### src/rtl/pcs_link_ctrl.sv
// 1000BASE-X PCS link bring-up sequencer and whole-frame transmit gate.
// Optional PCS_LINK_STATS_EN adds saturating link-fail and abort totals.
module pcs_link_ctrl #(
   parameter int RST_CYCLES  = 16,
   parameter int SYNC_STABLE = 8,
   parameter int MAX_FAILS   = 4
) (
   input  logic       clock,
   input  logic       reset,
   input  logic       mac_tx_en,
   input  logic [7:0] mac_txd,
   input  logic       code_sync_status,
   output logic       TX_EN,
   output logic [7:0] TXD,
   output logic       mr_main_reset,
   output logic       link_up,
   output logic       tx_abort
`ifdef PCS_LINK_STATS_EN
   ,
   output logic [7:0] link_fail_total,
   output logic [7:0] abort_total
`endif
);

   localparam int TW = $clog2(RST_CYCLES + 1);
   localparam int SW = $clog2(SYNC_STABLE + 1);
   localparam int FW = $clog2(MAX_FAILS + 1);
   localparam logic [TW-1:0] TMR_LAST = TW'(RST_CYCLES - 1);
   localparam logic [SW-1:0] STAB_MAX = SW'(SYNC_STABLE);
   localparam logic [FW-1:0] FAIL_MAX = FW'(MAX_FAILS);

   typedef enum logic [1:0] {
      RST_HOLD,
      WAIT_SYNC,
      LINK_UP
   } state_t;

   state_t        r_state, w_state;
   logic [TW-1:0] r_tmr, w_tmr;
   logic [SW-1:0] r_stab, w_stab;
   logic [FW-1:0] r_fail, w_fail;
   logic [FW-1:0] w_fail_base, w_fail_inc;
   logic          r_prev_en;
   logic          r_adm, w_adm;
   logic          r_tx_en, w_tx_en;
   logic [7:0]    r_txd, w_txd;
   logic          r_mr, w_mr;
   logic          r_link, w_link;
   logic          r_abort, w_abort;
   logic          w_rise, w_done;

   always_comb begin
      w_state     = r_state;
      w_tmr       = r_tmr;
      w_stab      = r_stab;
      w_fail      = r_fail;
      w_adm       = 1'b0;
      w_tx_en     = 1'b0;
      w_txd       = 8'h00;
      w_mr        = 1'b0;
      w_link      = 1'b0;
      w_abort     = 1'b0;
      w_rise      = mac_tx_en & ~r_prev_en;
      w_done      = r_adm & ~mac_tx_en;
      // a frame ending on the loss cycle counts as complete first
      w_fail_base = w_done ? '0 : r_fail;
      w_fail_inc  = (w_fail_base == FAIL_MAX) ? FAIL_MAX
                                              : w_fail_base + FW'(1);
      unique case (r_state)
         RST_HOLD: begin
            w_mr = 1'b1;
            if (r_tmr == TMR_LAST) begin
               w_state = WAIT_SYNC;
               w_tmr   = '0;
               w_stab  = '0;
               w_mr    = 1'b0;
            end else begin
               w_tmr = r_tmr + TW'(1);
            end
         end
         WAIT_SYNC: begin
            if (r_stab == STAB_MAX) begin
               w_state = LINK_UP;
               w_stab  = '0;
               w_link  = 1'b1;
            end else if (code_sync_status) begin
               w_stab = r_stab + SW'(1);
            end else begin
               w_stab = '0;
            end
         end
         LINK_UP: begin
            if (!code_sync_status) begin
               w_abort = r_adm & mac_tx_en;
               w_stab  = '0;
               if (w_fail_inc == FAIL_MAX) begin
                  w_state = RST_HOLD;
                  w_tmr   = '0;
                  w_fail  = '0;
                  w_mr    = 1'b1;
               end else begin
                  w_state = WAIT_SYNC;
                  w_fail  = w_fail_inc;
               end
            end else begin
               w_link  = 1'b1;
               // only a fresh rising edge opens a frame
               w_adm   = mac_tx_en & (r_adm | w_rise);
               w_tx_en = w_adm;
               w_txd   = w_adm ? mac_txd : 8'h00;
               if (w_done) w_fail = '0;
            end
         end
         default: begin
            w_state = RST_HOLD;
            w_tmr   = '0;
            w_mr    = 1'b1;
         end
      endcase
   end

   always_ff @(posedge clock or negedge reset) begin
      if (!reset) begin
         r_state   <= RST_HOLD;
         r_tmr     <= '0;
         r_stab    <= '0;
         r_fail    <= '0;
         r_prev_en <= 1'b0;
         r_adm     <= 1'b0;
         r_tx_en   <= 1'b0;
         r_txd     <= 8'h00;
         r_mr      <= 1'b1;
         r_link    <= 1'b0;
         r_abort   <= 1'b0;
      end else begin
         r_state   <= w_state;
         r_tmr     <= w_tmr;
         r_stab    <= w_stab;
         r_fail    <= w_fail;
         r_prev_en <= mac_tx_en;
         r_adm     <= w_adm;
         r_tx_en   <= w_tx_en;
         r_txd     <= w_txd;
         r_mr      <= w_mr;
         r_link    <= w_link;
         r_abort   <= w_abort;
      end
   end

   assign TX_EN         = r_tx_en;
   assign TXD           = r_txd;
   assign mr_main_reset = r_mr;
   assign link_up       = r_link;
   assign tx_abort      = r_abort;

`ifdef PCS_LINK_STATS_EN
   logic [7:0] r_fail_tot;
   logic [7:0] r_abort_tot;

   // totals survive PCS re-reset; only the async reset clears them
   always_ff @(posedge clock or negedge reset) begin
      if (!reset) begin
         r_fail_tot  <= 8'h00;
         r_abort_tot <= 8'h00;
      end else begin
         if (r_state == LINK_UP && !code_sync_status &&
             r_fail_tot != 8'hFF)
            r_fail_tot <= r_fail_tot + 8'd1;
         if (w_abort && r_abort_tot != 8'hFF)
            r_abort_tot <= r_abort_tot + 8'd1;
      end
   end

   assign link_fail_total = r_fail_tot;
   assign abort_total     = r_abort_tot;
`endif

endmodule

### config.mk
export PLATFORM = asap7
export DESIGN_NAME = pcs_link_ctrl
export DESIGN_NICKNAME = d
export VERILOG_FILES = /design/src/rtl/pcs_link_ctrl.sv
export SDC_FILE = /design/constraint.sdc
export NUM_CORES = 1
export LEC_CHECK = 0
export BUFFER_PORTS_ARGS = -buffer_cell BUFx2_ASAP7_75t_R
export CAP_MARGIN = 20
export CORE_UTILIZATION = 45
export CORNER = TC
export DETAILED_ROUTE_END_ITERATION = 6
export PLACE_DENSITY = 0.67
export SLEW_MARGIN = 20
export SYNTH_ARGS = -nofsm -noshare
export SYNTH_HDL_FRONTEND = slang
export SYNTH_SLANG_ARGS = --single-unit
### constraint.sdc
# times in ps, capacitances in fF
create_clock -name clock -period 280 [get_ports clock]
set_input_delay 0 -clock clock [delete_from_list [all_inputs] [get_ports clock]]
set_output_delay 0 -clock clock [all_outputs]
set_load 1 [all_outputs]
==> impl_results.md, run 1 <==
* Synth Warn # at 1
* CP endpoint kind: flop
* CTS tree: built
* Crit path required time at between 300 and 400 ps
* FP Rows at 24
* Worst hold-check path type: in -> async
* Most frequent CP cell: AND2x2
* Leakage at 20.3 nW
* DIE HEIGHT at 8.70 µm
* Dpl hpwl at 259 µm
* CP max stage delay at roughly 69 ps
* Skew final at about 5.6 ps
* Fin nets at approximately 240
* CTS buffer count at 3
* Clock slew at reported path FFs at 48 ps
* First-pass GRT wire length at 633 µm
* N_diodes at 0
* Pins Over Slew Limit at 0
* Share of cells above drive strength 1 at a little under two fifths
* Clk Latency, worst-skew pair at around 52 ps
* PwrDens at 9500 nW/µm²
* Gpl congestion at 0.510
* RSZ-0062 raised after global routing: no
* Largest delay share family, worst path: simple AND/OR/NAND/NOR gates
* Finish-stage setup viols at 0
* Worst vdd ir at ~0.0023 V
* Via count at 1599
* Compound-gate portion of the synthesized area at 20.3%
* Adder-Cell Fraction of Synth Area at 0%
* Ys async rst share at 100%
* Drt initial violations at 77
* Die width at 8.70 µm
* Largest family of logic cells by synthesized area: compound AO/OA/AOI/OAI gates
* Top cells by area, synth: DFFASRHQNx1 51%, AO21x1 6.5%, INVx1 6.3%
* Vias per std cell at 5.84
* Switching Fraction at a little under 40%
* Area grow syn2layout at 33.8%
* Simple-gate portion of the synthesized area at a little under a fifth
* Comb pwr share at 38.1%
* Setup TNS at 0 ps
* CTS Root Cell: BUFx2
* CP Launch Type: flop
* Post-CTS Setup Bufs at 0
* Placement Cell Area at 24.3 µm²
* Wire per inst at 1.41 µm
* Instance count of the mapped netlist at roughly 140
* Seq pwr share at 43.0%
* Tmin final at 244 ps
* Clock share of power at 18.9%
* Tightest Pin Transition at 119 ps
* Largest net degree at the start of global routing at 28
* Via count of the first global-routing pass at 1506
* Clock buffer depth at 2
* CP Max Fanout at 9
* Crit-path cells: INVx1, AND2x2, AND3x1, AND2x2, BUFx2
* Worst rel slew slack at between 60% and 70%
* Top cell type by total area after synthesis: DFFASRHQNx1
* IO Pins at 24
* Register area share after synthesis at 50.7%
* Achievable Freq at 4100 MHz
* Final Hold Viols at 0
* Most frequent cell after synthesis: INVx1
* Overflow after GRT at 0
* Sw power at 0.0996 mW
* All-Layer GR Usage at 6.38%
* Ys flop type: DFFASRHQNx1
* DRT Wirelength at 385 µm
* Max Cap Violations at 0
* Initial DRT Pass Iterations at 3
* Initial core utilization at 46.9%
* Crit Path Category: reg -> reg
* Final worst-path cycle share at approximately 87%
* Core Region at around 43 µm²
* Average size of a mapped cell at 0.142 µm²
* Xor/xnor cell area share of the yosys netlist at 1.59%
* Yosys reg bits at 27
* CP Data Arrival Time at 282 ps
* Synth cell count leaders: 29 x INVx1, 27 x DFFASRHQNx1, 15 x AO21x1
* Port Buffers at 23
* Fin area at 27.0 µm²
* Detail Route Antenna Nets at 0
* Residual DRC at 0
* Distinct cells, synth at 26
* WP buf/inv at 2
* Internal power at 0.157 mW
* Status: finished, final reports clean
* Top-area cell type share of the netlist area at 50.7%
* Clock sinks at 27
* CP max stage cell: DFFASRHQNx1
* Max H-tree Level at 1
* Cell Area, Synth at 20.2 µm²
* Die ar. at 75.6 µm²
[worst register-to-register path, stage delays in order, from the launching register on]
cell	delay (ps)
DFFASRHQNx1	69
INVx1	35
AND2x2	30
AND3x1	47
AND2x2	31
BUFx2	17
[registers in the layout (all words and copies together) (netlist names)]
signal,flops
r_fail,3
TXD,8
r_state,2
r_prev_en,1
mr_main_reset,1
tx_abort,1
link_up,1
TX_EN,1
r_tmr,5
r_stab,4
[area by class of cell]
type                       instances  area [µm²]
clock buffer                       3       0.219
tie                               27        1.18
clock inverter                     1      0.0875
multi-input combinational         80        8.27
tap                               48        1.40
inverter                          29        1.27
sequential                        27        10.2
fill                             226        16.0
timing repair buffer              59        4.34
[power by group through the flow]
stage	clock network [mW]	registers (mW)	logic (mW)
CTS	0.0492	0.110	0.0969
detailed placement	0	0.113	0.0907
finish	0.0486	0.110	0.0977
global route	0.0514	0.111	0.102
floorplan	0	0.113	0.0753
global placement	0	0.113	0.0894
[kinds of logic after synthesis]
family | after synthesis
other | 1
buffers and inverters | 34
AOI/OAI and AO/OA | 36
and+or+nand+nor | 42
xor gates and xnor gates | 2
DFF | 27
[final timing paths]
kind | slack (ps) | start | depth (start not counted) | end
max | 36 | r_state[1]$_DFFE_PN0P_ | 5 | TXD[4]$_DFF_PN0_
min | 4 | reset | 4 | r_stab[2]$_DFFE_PN0P_
max reg2reg | 36 | r_state[1]$_DFFE_PN0P_ | 5 | TXD[4]$_DFF_PN0_
min reg2reg | 60 | r_fail[2]$_DFFE_PN0P_ | 1 | r_fail[2]$_DFFE_PN0P_
max in group asynchronous | 217 | reset | 4 | mr_main_reset$_DFF_PN1_
min in group clock | 7 | code_sync_status | 4 | r_stab[0]$_DFFE_PN0P_
[per-layer routing]
layer | track usage, % | vias to the layer above | wire length (µm)
M7 | 0 | - | 0
M6 | 0 | 0 | 0
M5 | 1.92 | 0 | 16
M4 | 1.62 | 21 | 25
M3 | 14.3 | 71 | 207
M2 | 12.9 | 886 | 135
M1 | - | 621 | -
[metrics by stage]
stage	worst slack [ps]	instances	total power, mW	util (%)	hold slack [ps]
floorplan	53.9	168	0.188	-	-26.7
global placement	54.2	237	0.202	56.4	9.90
detailed placement	52.6	237	0.204	56.4	10.7
CTS	35.1	274	0.256	62.7	5.30
global route	27.8	274	0.265	62.7	6.51
finish	36.2	274	0.256	62.7	4.36
[cell usage in the layout, fill, tap and decap left out]
cell type,n
BUFx2,59
INVx1,29
DFFASRHQNx1,27
TIEHIx1,27
AO21x1,15
AND2x2,11
AND3x1,10
AND4x1,4
OR3x1,4
OA21x2,3
NOR2x1,3
OR2x2,3
OA211x2,3
AO221x1,3
BUFx3,3
OR4x1,2
AO22x1,2
AOI211x1,2
NAND2x1,2
AND5x1,2
XNOR2x2,2
AOI21x1,2
OAI21x1,2
AO32x1,2
OAI22x1,1
OR5x1,1
AO31x2,1
INVx4,1
[repair_timing]
item | 4_1_cts | 5_1_grt
hold buffers | 33 | 0
endpoints found under the setup margin | 0 | 0
gates resized for setup | 0 | 0
hold endpoints to repair | 46 | 0
Note: power is estimated with default switching activity, not from simulation.
==> run 2: changes to the inputs <==
BUFFER_PORTS_ARGS = -buffer_cell BUFx4_ASAP7_75t_R   (was -buffer_cell BUFx2_ASAP7_75t_R)
CORE_MARGIN = 1   (was unset)
clock period = 253 ps   (was 280 ps; I/O delays follow)
==> run 2 against run 1 <==
Net effect:
- first-iteration DRC count is 35% lower
- wire length is 2.6% higher
- register-to-register slack worse by 25 ps
- clock power is 13% higher
- clock skew hardly changed
- utilization is 2.3 points higher
- design area is 3.7% higher
- die area stayed put
- non-clock buffer count is 4 higher
- worst setup slack worse by 25 ps
- critical path depth stayed put
- largest cell class unchanged
==> impl_results.md, run 2 (synthesized netlist as in run 1, its figures left out) <==
* Clock sinks at 27 (unchanged)
* Status: finished, final reports clean
* Fin nets at 243 (+1.7%)
* Clk Latency, worst-skew pair at 53 ps (about the same)
* Worst r2r path cells at 5 (unchanged)
* Largest register FFs at 8 (unchanged)
* Wire per inst at 1.42 µm (+1.1%)
* Worst rel slew slack at 62.5% (-0.44 points)
* Place WS at 28.8 ps (-23.8 ps)
* Pwr Total at 0.292 mW (+14%)
* Core Region at 43.0 µm² (unchanged)
* Share of cells above drive strength 1 at 39.1% (+1.1 points)
* FF-to-FF setup slack at 11 ps (-25 ps)
* DRT Wirelength at 395 µm (+2.6%)
* Max Cap Violations at 0 (unchanged)
* Worst hold-check path type: in -> async
* N_diodes at 0 (unchanged)
* Area grow syn2layout at 38.8%
* Via count of the first global-routing pass at 1579 (+4.8%)
* Gpl congestion at 0.506 (-0.80%)
* Max H-tree Level at 1 (unchanged)
* CP Max Fanout at 13 (+4)
* Tmin final at 242 ps (-2.10 ps)
* Die ar. at 75.6 µm² (unchanged)
* Pins Over Slew Limit at 0 (unchanged)
* Setup TNS at 0 ps (unchanged)
* CP Data Arrival Time at 280 ps (-2 ps)
* Crit path required time at 292 ps (-27 ps)
* CTS Root Cell: BUFx2
* Largest net degree at the start of global routing at 28 (unchanged)
* First-pass GRT wire length at 663 µm (+4.7%)
* Die width at 8.70 µm (unchanged)
* Vias per std cell at 5.77 (-1.1%)
* All-Layer GR Usage at 6.67% (+0.29 points)
* CP endpoint kind: flop
* Clock buffer depth at 2 (unchanged)
* Most frequent cells in the layout: 37 x BUFx2, 29 x INVx1, 27 x DFFASRHQNx1, 27 x TIEHIx1, 23 x BUFx4
* Tightest Pin Transition at 120 ps (+1.39 ps)
* Achievable Freq at 4140 MHz (+0.87%)
* Drt initial violations at 50 (-35%)
* Most common cell after layout, fill and taps aside: BUFx2
* CP Launch Type: flop
* Port Buffers at 23 (unchanged)
* CTS tree: built
* DIE HEIGHT at 8.70 µm (unchanged)
* Worst vdd ir at 0.00250 V (+7.9%)
* Clock slew at reported path FFs at 49 ps (about the same)
* Via count at 1604 (+0.31%)
* CTS buffer count at 3 (unchanged)
* Overflow after GRT at 0 (unchanged)
* Dpl hpwl at 278 µm (+7.4%)
* Final Hold Viols at 0 (unchanged)
* Skew final at 5.61 ps (+0.000550 ps)
* PnR worst setup slack at 11.3 ps (-24.9 ps)
* Initial core utilization at 46.9% (unchanged)
* RSZ-0062 raised after global routing: no
* Leakage at 22.6 nW (+12%)
* Initial DRT Pass Iterations at 3 (unchanged)
* IO Pins at 24 (unchanged)
* Residual DRC at 0 (unchanged)
* Final worst-path cycle share at 95.5% (+8.5 points)
* Detail Route Antenna Nets at 0 (unchanged)
* FP Rows at 24 (unchanged)
* Crit Path Category: reg -> reg
* Fillcell total at 207 (-8.4%)
* PwrDens at 10400 nW/µm² (+9.8%)
* Finish-stage setup viols at 0 (unchanged)
run 2: repair_timing:
| item | in CTS | in global routing |
|---|---|---|
| setup buffers | 0 | 0 |
| hold buffers | 33 | 1 |
| hold endpoints to repair | 45 | 1 |
| resized for setup | 0 | 0 |
run 2: worst max-delay path, cell delays in order, from the launching register on:
cell and delay (ps):
DFFASRHQNx1 68, BUFx3 34, AND2x2 28, AND3x1 48, AND2x2 31, BUFx2 17
run 2: final cells by class:
type / instances / area, µm² / area share, %
tie: 27 / 1.18 / 4.22
clock buffer: 3 / 0.219 / 0.781
tap: 48 / 1.40 / 5.00
clock inverter: 1 / 0.0875 / 0.312
inverter: 29 / 1.27 / 4.53
timing repair buffer: 63 / 5.35 / 19.1
multi-input combinational: 80 / 8.27 / 29.5
sequential: 27 / 10.2 / 36.5
run 2: power breakdown:
part / total [mW] / internal, mW / switching, mW
sequential: 0.119 / 0.107 / 0.0125
clock: 0.0548 / 0.0144 / 0.0404
combinational: 0.118 / 0.0585 / 0.0597
run 2: metrics by stage:
| step | instances | util [%] | instance area [µm²] | hold WS, ps |
|---|---|---|---|---|
| after floorplan | 168 | - | 21.3 | -26.7 |
| after global placement | 240 | 58.6 | 25.2 | 15.0 |
| after detailed placement | 240 | 58.6 | 25.2 | 15.0 |
| after CTS | 277 | 64.9 | 27.9 | 0.884 |
| after global routing | 278 | 65.1 | 28.0 | 7.63 |
| final | 278 | 65.1 | 28.0 | 9.62 |
run 2: worst paths after layout:
kind / startpoint / endpoint
max: r_state[0]$_DFFE_PN0P_ / TXD[4]$_DFF_PN0_
min: reset / r_stab[3]$_DFFE_PN0P_
max reg2reg: r_state[0]$_DFFE_PN0P_ / TXD[4]$_DFF_PN0_
min reg2reg: r_fail[2]$_DFFE_PN0P_ / r_fail[2]$_DFFE_PN0P_
max in group asynchronous: reset / mr_main_reset$_DFF_PN1_
min in group clock: code_sync_status / r_stab[0]$_DFFE_PN0P_
run 2: per-layer routing:
layer	wire length (µm)	track usage (%)
M7	0	0
M6	0	0
M5	18	2.38
M4	24	1.62
M3	214	14.7
M2	137	13.6
